--- config.mk ---
export PLATFORM = ihp-sg13g2
export DESIGN_NAME = mmu_pager
export DESIGN_NICKNAME = d
export VERILOG_FILES = /design/src/rtl/mmu_pager_pkg.sv /design/src/rtl/mmu_pager_free_scan.sv /design/src/rtl/mmu_pager.sv
export SDC_FILE = /design/constraint.sdc
export NUM_CORES = 2
export LEC_CHECK = 0
export ABC_AREA = 1
export ABC_CLOCK_PERIOD_IN_PS = 11900
export BUFFER_PORTS_ARGS = -buffer_cell sg13g2_buf_2
export CAP_MARGIN = 40
export CORE_MARGIN = 25
export CORE_UTILIZATION = 28
export DETAILED_ROUTE_END_ITERATION = 10
export SETUP_SLACK_MARGIN = 0.4
export SYNTH_ARGS = -nofsm -noshare
export SYNTH_HDL_FRONTEND = slang
export SYNTH_SLANG_ARGS = --single-unit
--- constraint.sdc ---
create_clock -name clka -period 11.9 [get_ports clka]
set_input_delay 1.785 -clock clka [delete_from_list [all_inputs] [get_ports clka]]
set_output_delay 1.785 -clock clka [all_outputs]
set_load 0.1 [all_outputs]
--- src/rtl/mmu_pager_pkg.sv ---
// Shared types for the paged address translator: FSM states, default geometry
// and the logical-address split helper.
package mmu_pager_pkg;

    localparam int ADDR_W_DEF    = 10;
    localparam int PAGE_BITS_DEF = 3;
    localparam int PROCS_DEF     = 8;
    localparam int PG_W_DEF      = ADDR_W_DEF - PAGE_BITS_DEF;

    typedef enum logic [2:0] {IDLE, WALK, ALLOC, RESP, RELEASE} state_e;

    typedef struct packed {
        logic [PG_W_DEF-1:0]      page;
        logic [PAGE_BITS_DEF-1:0] offset;
    } laddr_split_t;

    function automatic laddr_split_t split_laddr(input logic [ADDR_W_DEF-1:0] laddr);
        return laddr_split_t'(laddr);
    endfunction

endpackage

--- src/rtl/mmu_pager_free_scan.sv ---
// Free-page scanner: walks the used bitmap one page per cycle from a start
// index, wrapping modulo the page count, and flags a free page or exhaustion.
module mmu_free_scan
    import mmu_pager_pkg::*;
#(
    parameter int PG_W = PG_W_DEF
) (
    input  logic                 clka,
    input  logic                 rst,
    input  logic                 start_i,
    input  logic [PG_W-1:0]      start_idx_i,
    input  logic                 en_i,
    input  logic [2**PG_W-1:0]   used_i,
    output logic [PG_W-1:0]      idx_o,
    output logic                 found_o,
    output logic                 exhausted_o
);

    logic [PG_W-1:0] idx_q, idx_d;
    logic [PG_W-1:0] cnt_q, cnt_d;

    assign idx_o       = idx_q;
    assign found_o     = en_i && !used_i[idx_q];
    // cnt_q counts pages already rejected, so all-ones means this is the last candidate.
    assign exhausted_o = en_i && used_i[idx_q] && (&cnt_q);

    always_comb begin
        idx_d = idx_q;
        cnt_d = cnt_q;
        if (start_i) begin
            idx_d = start_idx_i;
            cnt_d = '0;
        end else if (en_i && !found_o) begin
            idx_d = idx_q + PG_W'(1);
            cnt_d = cnt_q + PG_W'(1);
        end
    end

    always_ff @(posedge clka or posedge rst) begin
        if (rst) begin
            idx_q <= '0;
            cnt_q <= '0;
        end else begin
            idx_q <= idx_d;
            cnt_q <= cnt_d;
        end
    end

endmodule

--- src/rtl/mmu_pager.sv ---
// Per-process paged address translator with linked page chains, first-touch
// allocation and bulk release. Optional per-process cache: MMU_PAGER_CACHE_EN.
module mmu_pager
    import mmu_pager_pkg::*;
#(
    parameter int ADDR_W    = ADDR_W_DEF,
    parameter int PAGE_BITS = PAGE_BITS_DEF,
    parameter int PROCS     = PROCS_DEF,
    localparam int PID_W    = $clog2(PROCS),
    localparam int PG_W     = ADDR_W - PAGE_BITS,
    localparam int PAGES    = 2**PG_W
) (
    input  logic              clka,
    input  logic              rst,
    input  logic              req_valid_i,
    output logic              req_ready_o,
    input  logic [PID_W-1:0]  req_pid_i,
    input  logic [ADDR_W-1:0] req_laddr_i,
    input  logic              rel_valid_i,
    input  logic [PID_W-1:0]  rel_pid_i,
    output logic              rsp_valid_o,
    output logic [ADDR_W-1:0] rsp_paddr_o,
    output logic              rsp_fault_o,
    output logic              rel_done_o
);

    state_e state_q, state_d;

    logic [PAGES-1:0]     used_q;
    logic [PG_W-1:0]      next_q  [PAGES];
    logic [PG_W-1:0]      lpage_q [PAGES];
    logic [PROCS-1:0]     head_valid_q;
    logic [PG_W-1:0]      head_q  [PROCS];

    logic [PG_W-1:0]      free_ptr_q, free_ptr_d;
    logic [PID_W-1:0]     pid_q, pid_d;
    logic [PG_W-1:0]      lp_q, lp_d;
    logic [PAGE_BITS-1:0] off_q, off_d;
    logic [PG_W-1:0]      cur_q, cur_d;
    logic [PG_W-1:0]      tail_q, tail_d;
    logic                 has_tail_q, has_tail_d;
    logic [PG_W-1:0]      pg_q, pg_d;
    logic                 fault_q, fault_d;
    logic                 rel_fin_q, rel_fin_d;

    logic                 rsp_valid_q, rsp_fault_q, rel_done_q;
    logic [ADDR_W-1:0]    rsp_paddr_q;

    logic                 scan_start, alloc_we, rel_clear, rsp_fire;
    logic                 scan_found, scan_exhausted;
    logic [PG_W-1:0]      scan_idx;
    logic                 cur_tail;
    logic                 cache_hit;
    logic [PG_W-1:0]      cache_pg;
    laddr_split_t         req_split;

    assign req_split = split_laddr(req_laddr_i);
    assign cur_tail  = (next_q[cur_q] == cur_q);

    mmu_free_scan #(.PG_W(PG_W)) u_scan (
        .clka        (clka),
        .rst         (rst),
        .start_i     (scan_start),
        .start_idx_i (free_ptr_q),
        .en_i        (state_q == ALLOC),
        .used_i      (used_q),
        .idx_o       (scan_idx),
        .found_o     (scan_found),
        .exhausted_o (scan_exhausted)
    );

`ifdef MMU_PAGER_CACHE_EN
    logic [PROCS-1:0] cache_valid_q;
    logic [PG_W-1:0]  cache_lp_q [PROCS];
    logic [PG_W-1:0]  cache_pg_q [PROCS];

    assign cache_hit = cache_valid_q[req_pid_i] && (cache_lp_q[req_pid_i] == req_split.page);
    assign cache_pg  = cache_pg_q[req_pid_i];

    always_ff @(posedge clka or posedge rst) begin
        if (rst) begin
            cache_valid_q <= '0;
        end else if (rsp_fire && !fault_q) begin
            cache_valid_q[pid_q] <= 1'b1;
        end else if (rel_fin_d) begin
            cache_valid_q[pid_d] <= 1'b0;
        end
    end

    always_ff @(posedge clka) begin
        if (rsp_fire && !fault_q) begin
            cache_lp_q[pid_q] <= lp_q;
            cache_pg_q[pid_q] <= pg_q;
        end
    end
`else
    assign cache_hit = 1'b0;
    assign cache_pg  = '0;
`endif

    // NOTE: every variable gets a default before the case so no path infers a latch.
    always_comb begin
        state_d    = state_q;
        pid_d      = pid_q;
        lp_d       = lp_q;
        off_d      = off_q;
        cur_d      = cur_q;
        tail_d     = tail_q;
        has_tail_d = has_tail_q;
        pg_d       = pg_q;
        fault_d    = fault_q;
        free_ptr_d = free_ptr_q;
        rel_fin_d  = 1'b0;
        scan_start = 1'b0;
        alloc_we   = 1'b0;
        rel_clear  = 1'b0;
        rsp_fire   = 1'b0;
        case (state_q)
            IDLE: begin
                if (!rel_fin_q) begin
                    if (rel_valid_i) begin
                        pid_d = rel_pid_i;
                        if (head_valid_q[rel_pid_i]) begin
                            cur_d   = head_q[rel_pid_i];
                            state_d = RELEASE;
                        end else begin
                            rel_fin_d = 1'b1;
                        end
                    end else if (req_valid_i) begin
                        pid_d   = req_pid_i;
                        lp_d    = req_split.page;
                        off_d   = req_split.offset;
                        fault_d = 1'b0;
                        if (cache_hit) begin
                            pg_d    = cache_pg;
                            state_d = RESP;
                        end else if (head_valid_q[req_pid_i]) begin
                            cur_d   = head_q[req_pid_i];
                            state_d = WALK;
                        end else begin
                            has_tail_d = 1'b0;
                            scan_start = 1'b1;
                            state_d    = ALLOC;
                        end
                    end
                end
            end
            WALK: begin
                if (lpage_q[cur_q] == lp_q) begin
                    pg_d    = cur_q;
                    state_d = RESP;
                end else if (cur_tail) begin
                    tail_d     = cur_q;
                    has_tail_d = 1'b1;
                    scan_start = 1'b1;
                    state_d    = ALLOC;
                end else begin
                    cur_d = next_q[cur_q];
                end
            end
            ALLOC: begin
                if (scan_found) begin
                    alloc_we   = 1'b1;
                    pg_d       = scan_idx;
                    free_ptr_d = scan_idx + PG_W'(1);
                    state_d    = RESP;
                end else if (scan_exhausted) begin
                    fault_d = 1'b1;
                    pg_d    = '0;
                    state_d = RESP;
                end
            end
            RESP: begin
                rsp_fire = 1'b1;
                state_d  = IDLE;
            end
            RELEASE: begin
                rel_clear = 1'b1;
                if (cur_q < free_ptr_q) free_ptr_d = cur_q;
                if (cur_tail) begin
                    rel_fin_d = 1'b1;
                    state_d   = IDLE;
                end else begin
                    cur_d = next_q[cur_q];
                end
            end
            default: state_d = IDLE;
        endcase
    end

    // NOTE: sequential state uses non-blocking assignments so all registers update together.
    always_ff @(posedge clka or posedge rst) begin
        if (rst) begin
            state_q      <= IDLE;
            used_q       <= '0;
            head_valid_q <= '0;
            free_ptr_q   <= '0;
            pid_q        <= '0;
            lp_q         <= '0;
            off_q        <= '0;
            cur_q        <= '0;
            tail_q       <= '0;
            has_tail_q   <= 1'b0;
            pg_q         <= '0;
            fault_q      <= 1'b0;
            rel_fin_q    <= 1'b0;
            rsp_valid_q  <= 1'b0;
            rsp_fault_q  <= 1'b0;
            rsp_paddr_q  <= '0;
            rel_done_q   <= 1'b0;
        end else begin
            state_q     <= state_d;
            free_ptr_q  <= free_ptr_d;
            pid_q       <= pid_d;
            lp_q        <= lp_d;
            off_q       <= off_d;
            cur_q       <= cur_d;
            tail_q      <= tail_d;
            has_tail_q  <= has_tail_d;
            pg_q        <= pg_d;
            fault_q     <= fault_d;
            rel_fin_q   <= rel_fin_d;
            rsp_valid_q <= rsp_fire;
            rsp_fault_q <= rsp_fire && fault_q;
            rsp_paddr_q <= (rsp_fire && !fault_q) ? {pg_q, off_q} : '0;
            rel_done_q  <= rel_fin_q;
            if (alloc_we) begin
                used_q[scan_idx] <= 1'b1;
                if (!has_tail_q) head_valid_q[pid_q] <= 1'b1;
            end
            if (rel_clear) used_q[cur_q] <= 1'b0;
            if (rel_fin_d) head_valid_q[pid_d] <= 1'b0;
        end
    end

    // NOTE: link/lpage/head storage is qualified by used/head_valid, so it needs no reset.
    always_ff @(posedge clka) begin
        if (alloc_we) begin
            lpage_q[scan_idx] <= lp_q;
            next_q[scan_idx]  <= scan_idx;
            if (has_tail_q) next_q[tail_q] <= scan_idx;
            else            head_q[pid_q]  <= scan_idx;
        end
    end

    assign req_ready_o = (state_q == IDLE) && !rel_fin_q;
    assign rsp_valid_o = rsp_valid_q;
    assign rsp_paddr_o = rsp_paddr_q;
    assign rsp_fault_o = rsp_fault_q;
    assign rel_done_o  = rel_done_q;

endmodule
# Word-level counts from Yosys, hierarchy flattened
# Memory sizes are Yosys's and may differ from the RTL's.
# Cells that the tools add are included.
[op_classes]
n_eq_ne = 23
multipliers = 0
add_sub_neg = 2
reduce_logical = 31
n_mux = 90
div = 0
order_cmp = 11
n_shift = 0
bitwise_logic = 9
[op_table]
columns = ["operator", "count"]
rows = [
  ["128-bit two-way mux", 2],
  ["128-bit AND", 1],
  ["128-bit NOT", 1],
  ["128-bit OR", 1],
  ["7-bit two-way mux", 16],
  ["1-bit two-way mux", 39],
  ["3-bit two-way mux", 13],
  ["7-bit one-hot mux with 2 select lines", 2],
  ["8-bit two-way mux", 3],
  ["2-bit inequality test (second input constant)", 12],
  ["7-bit one-hot mux with 3 select lines", 1],
  ["6-bit AND reduction", 3],
  ["3-bit by 4-bit less-than comparator with 1-bit output (second input constant)", 4],
  ["7-bit by 8-bit less-than comparator with 1-bit output (second input constant)", 2],
  ["3-bit inequality test (second input constant)", 5],
  ["7-bit by 1-bit adder with 7-bit output (second input constant)", 2],
  ["1-bit demux with 7-bit select", 2],
  ["7-bit == test", 2],
  ["7-bit by 1-bit >= comparator with 1-bit output (second input constant)", 2],
  ["7-bit AND reduction", 2],
  ["3-bit one-hot mux with 4 select lines", 1],
  ["1-bit logical AND", 11],
  ["10-bit two-way mux", 1],
  ["2-bit nonzero test", 5],
  ["19 further kinds", 33],
]
[totals]
latchBits = 0
ram_bits = 1848
mem_count = 3
mem_bits_ro = 0
input_bits = 20
register_bits = 210
[memory_table]
columns = ["memory", "depth", "width", "read_ports", "rd_clocked_by_memory_dff", "write_ports", "line_no", "rtl"]
rows = [
  ["lpage_q", 128, 7, 1, 0, 1, "mmu_pager.sv:31", "logic [PG_W-1:0] lpage_q [PAGES];"],
  ["next_q", 128, 7, 1, 0, 2, "mmu_pager.sv:30", "logic [PG_W-1:0] next_q [PAGES];"],
  ["head_q", 8, 7, 2, 0, 1, "mmu_pager.sv:33", "logic [PG_W-1:0] head_q [PROCS];"],
]

# Logic depth before layout (Yosys ltp)
[depth]
depth_word = 11
ltp_mapped = 30

# Hierarchy
# A second synthesis with hierarchy kept.
[hier_totals]
hier_cells = 12059
area_unflattened_um2 = 187438.3
[by_module_without_submodules]
columns = ["mod", "seq_area_each_um2", "area_each_um2", "instances", "cells_each"]
rows = [
  ["mmu_pager", 100133.1, 183118.3, 1, 11642],
  ["mmu_free_scan", 685.8, 4320.0, 1, 417],
]

# Worst setup path before layout
# No wires, ideal clock.
[synth_timing]
path_kind = "input to register"
start = "in rel_valid_i"
end = "reg cur_q[5]"
cell_stages = 15
path_slack_ps = 8799
path_buffers = 4
t_arrival_ps = 2973
path_cell_list = "buf_2 inv_1 nor2_1 buf_1 a22oi_1 mux2_1 o21ai_1 nand2b_1 nand2_1 nand3_1 nor2_2 nand2b_1 buf_8 buf_8 o21ai_1"
[synth_between]
elab_chain_len = 3
word_cells_on_any_way = 7
cone_classes = "eq/ne: 3; mux: 3; reduce/logical: 1"
[synth_rtl]
columns = ["element", "line_no", "rtl"]
rows = [
  ["start: declaration", "mmu_pager.sv:19", "input logic rel_valid_i,"],
  ["7-bit two-way mux", "mmu_pager.sv:121", "if (rel_valid_i) begin"],
  ["7-bit two-way mux", "mmu_pager.sv:120", "if (!rel_fin_q) begin"],
  ["7-bit one-hot mux with 3 select lines", "mmu_pager.sv:118", "case (state_q)"],
  ["end signal: assignment", "mmu_pager.sv:217", "cur_q <= cur_d;"],
  ["end: declaration", "mmu_pager.sv:39", "logic [PG_W-1:0] cur_q, cur_d;"],
]
# Parallel ways exist; a longest one is shown, timed or not. The select of a mux whose other input is x is not followed.
# A chain may end at the register's enable or synchronous reset.

# Final worst setup path
[layout_timing]
start = "reg cur_q[1]"
end = "reg u_scan.idx_q[0], in the netlist u_scan.idx_o[0]"
[layout_between]
elab_chain_len = 6
word_cells_on_any_way = 9
cone_classes = "eq/ne: 2; mux: 4; reduce/logical: 1; memory: 2"
[layout_rtl]
columns = ["element", "line_no", "rtl"]
rows = [
  ["memory 128 x 7 bit", "--", ""],
  ["7-bit == test", "mmu_pager.sv:58", "assign cur_tail = (next_q[cur_q] == cur_q);"],
  ["1-bit two-way mux", "mmu_pager.sv:152", "end else if (cur_tail) begin"],
  ["1-bit two-way mux (*)", "mmu_pager.sv:149", "if (lpage_q[cur_q] == lp_q) begin"],
  ["1-bit one-hot mux with 2 select lines (*)", "mmu_pager.sv:118", ""],
  ["7-bit two-way mux or 2-bit nonzero test (tied branches)", "--", ""],
  ["end signal: assignment", "mmu_pager_free_scan.sv:44", "idx_q <= idx_d;"],
  ["end: declaration", "mmu_pager_free_scan.sv:19", "logic [PG_W-1:0] idx_q, idx_d;"],
]
# Every way passes the cells marked *; elsewhere a longest branch is shown, timed or not.

==> run_results.csv <==
group,metric,value,unit
die,coreArea,0.737,mm^2
critical_path,crit_fanout,8,
grt,grt-ovfl-total,0,
finish,multi_input_area,0.0810,mm^2
synth,synthFlopType,"dfrbpq_1",
grt,antenna_found_initial,1,
sta,setup_violations,0,
cts,htreeDepth,6,
finish,diodes,0,
critical_path,worstPathArrival,5.86,ns
sta,fmax,180,MHz
drt,wl_metal2,248,mm
critical_path,reg2reg_to,"u_scan.idx_o[0]",
critical_path,r2r-start,"cur_q[1]",
cts,postCtsHoldBufs,0,
die,fp.dieArea,0.828,mm^2
drt,drt_iter0_markers,7332,
synth,ys_types,35,
sta,worstMarginPinSlew,1.36,ns
drt,via_count,94767,
drt,drc,0,
sta,slew_headroom,0.457,
finish,area_delta_synth_final,7.91,%
synth,ys.warnings.count,1,
cts,insertion_delay,0.45,ns
sta,hold_viol,0,
critical_path,reg2reg_depth,29,
critical_path,setup.worst_path.start_class,"flip-flop",
die,taps,0,
cts,cts_tree,"done",
place,port_buffers,33,
place,dp_cells,14985,
worst_hold_path,whs_path_depth,0,
place,gp_congestion,0.589,
worst_hold_path,worstHoldPathType,"flip-flop to flip-flop",
critical_path,end_kind,"flip-flop",
cts,clock-sinks,2058,
place,dpl.hpwl,420,mm
cts,cts_post_setup_buffers_inserted,0,
sta,layout_min_cycle_time,5.54,ns
drt,routed_wl,538,mm
die,io_pins,34,
synth,syn_avg_cell_area,15.7,um^2
drt,metal3_length,246,mm
cts,root_buffer,"buf_16",
sta,rsz0062_at_grt,"no",
finish,n_fill_cell,48960,
die,die_w,910,um
sta,finalCritPeriodShare,0.466,
job,maxCapViolations,0,
sta,whs,0.249,ns
drt,wl_per_cell,35.1,um
finish,drive_above_1_share,0.158,
critical_path,cp_slowest_cell,"nor3_2",
synth,ys_ff_latch,2058,
drt,dr.pass1.iters,5,
cts,clk_pin_slew,0.03,ns
power_and_ir_drop,power_density,112,mW/mm^2
critical_path,crit_type,"flip-flop to flip-flop",
grt,grt_max_degree,9,
sta,slew_viol_final,0,
critical_path,required,12.21,ns
finish,final_common_cell,"nand2_1",
grt,grt_pass1_vias,91622,
grt,grt.total_usage,0.0799,
die,placementRows,227,
synth,syn_inst,13213,
status,status,"finished clean",
finish,ff_latch_area,0.101,mm^2
sta,drv_fanout,0,
critical_path,cpMostUsedCell,"nand2_1",
finish,nNetsFinal,15338,
die,die_height,910,um
drt,ant_nets,0,
worst_hold_path,min_to,"rel_done_o",
cts,cts.path.max_buffers,4,
drt,wl_metal4,40.8,mm
power_and_ir_drop,irDropWorstVdd,9480,uV
die,initial_core_util,0.281,
synth,synth-seq-area-share,0.487,
finish,stdcell_count,15331,
drt,vias_per_cell,6.18,
synth,syn_area,0.207,mm^2
sta,finalClockSkew,0.0217,ns
critical_path,r2r_setup_slack,6.36,ns
finish,final_cell_mix,"3,468 x nand2_1, 2,058 x dfrbpq_1, 1,848 x tiehi, 1,781 x nand2_2, 1,378 x o21ai_1",
cts,cts_made_buffers,331,
grt,grt_pass1_wl,756,mm
power_and_ir_drop,p_leak,33200,nW
cts,ctsResizeCount,0,
critical_path,critPathMaxStageDelay,0.68,ns
sta,fin_tns_setup,0,ns
worst_hold_path,min_from,"rel_fin_q",
## cell families (layout without fill, tap and decap cells)
| group | after synthesis | in the layout | synth area share |
|---|---|---|---|
| flip-flops | 2058 | 2058 | 0.487 |
| multiplexers | 3 | 3 | 0.000263 |
| AO/OA/AOI/OAI | 1842 | 1842 | 0.0835 |
| XOR/XNOR | 6 | 6 | 0.000420 |
| other | 1 | 1848 | 0.0000350 |
| buffers and inverters | 1931 | 2202 | 0.122 |
| AND/OR/NAND/NOR | 7372 | 7372 | 0.307 |
## metrics by stage
step,cell area (um^2),setup slack (ns),power [mW],util
finish,224000,6.36,25.0,0.303
global route,224000,6.20,25.8,0.303
CTS,224000,6.62,24.8,0.303
detailed placement,208000,6.66,18.4,0.282
global placement,208000,6.57,18.3,0.282
floorplan,221000,6.35,16.9,-
## cell usage after synthesis (6+ instances only)
library cell	instances	area [um^2]
nand2_1	3468	25200
dfrbpq_1	2058	101000
nand2_2	1781	19400
o21ai_1	1378	12500
nand3_1	1306	11800
inv_1	566	3080
nor2_1	466	3380
buf_4	454	6590
buf_2	295	2680
a22oi_1	268	2910
buf_8	260	6130
buf_1	218	1580
nor2_2	204	2220
a21oi_1	173	1570
buf_16	109	4940
nor2b_1	46	417
nand4_1	22	240
and2_1	21	191
nor3_1	18	163
inv_4	13	142
nor3_2	13	212
inv_2	12	87.1
a221oi_1	11	160
nand2b_1	10	90.7
nor2b_2	8	102
a21oi_2	7	102
xnor2_1	6	87.1
## per-layer routing
layer,global-route usage,part of all wire,vias up
Metal2,0.182,0.46,44619
Metal4,0.00755,0.076,183
Metal5,0.00122,0.0060,-
Metal1,-,-,46072
Metal3,0.133,0.46,3893
## worst max-delay path by stage
stage | to | start | slack, ns | depth (start not counted)
final | u_scan.idx_o[0] | cur_q[1] | 6.36 | 29
after global routing | u_scan.idx_o[0] | cur_q[1] | 6.20 | 29
after CTS | u_scan.idx_o[0] | cur_q[0] | 6.62 | 23
after detailed placement | u_scan.idx_o[0] | cur_q[0] | 6.66 | 23
after global placement | u_scan.idx_o[0] | cur_q[0] | 6.57 | 23
after floorplan | cur_q[0] | rst | 6.35 | 1
## worst max-delay path, delay by kind of cell (launching register included)
kind            cells  cell delay, ns
simple gates       18            2.81
compound gates      1            0.04
buf+inv            10            2.29
flops               1            0.25
## cell type report
class | count | share of cell area
clock buffers | 346 | 0.0702
multi-input cells | 9223 | 0.362
repair buffers | 1261 | 0.0412
tie cells | 1848 | 0.0600
inverters | 595 | 0.0151
flip-flops and latches | 2058 | 0.451
## flip-flops by register name (all words and copies together) (netlist names)
name / count
u_scan.idx_o: 7
has_tail_q: 1
head_valid_q: 8
state_q: 3
rsp_valid_o: 1
rel_done_o: 1
off_q: 3
rsp_paddr_o: 10
next_q: 896
tail_q: 7
pid_q: 3
pg_q: 7
lp_q: 7
free_ptr_q: 7
rel_fin_q: 1
fault_q: 1
cur_q: 7
used_q: 128
rsp_fault_o: 1
u_scan.cnt_q: 7
head_q: 56
lpage_q: 896
## power breakdown
group          total, mW  internal, mW  switching (mW)
Combinational       5.28          1.37            3.91
Clock               6.51          4.23            2.25
Sequential          13.2          12.4           0.823
Total               25.0          18.0            6.98
Power figures use the tool's default switching activity.
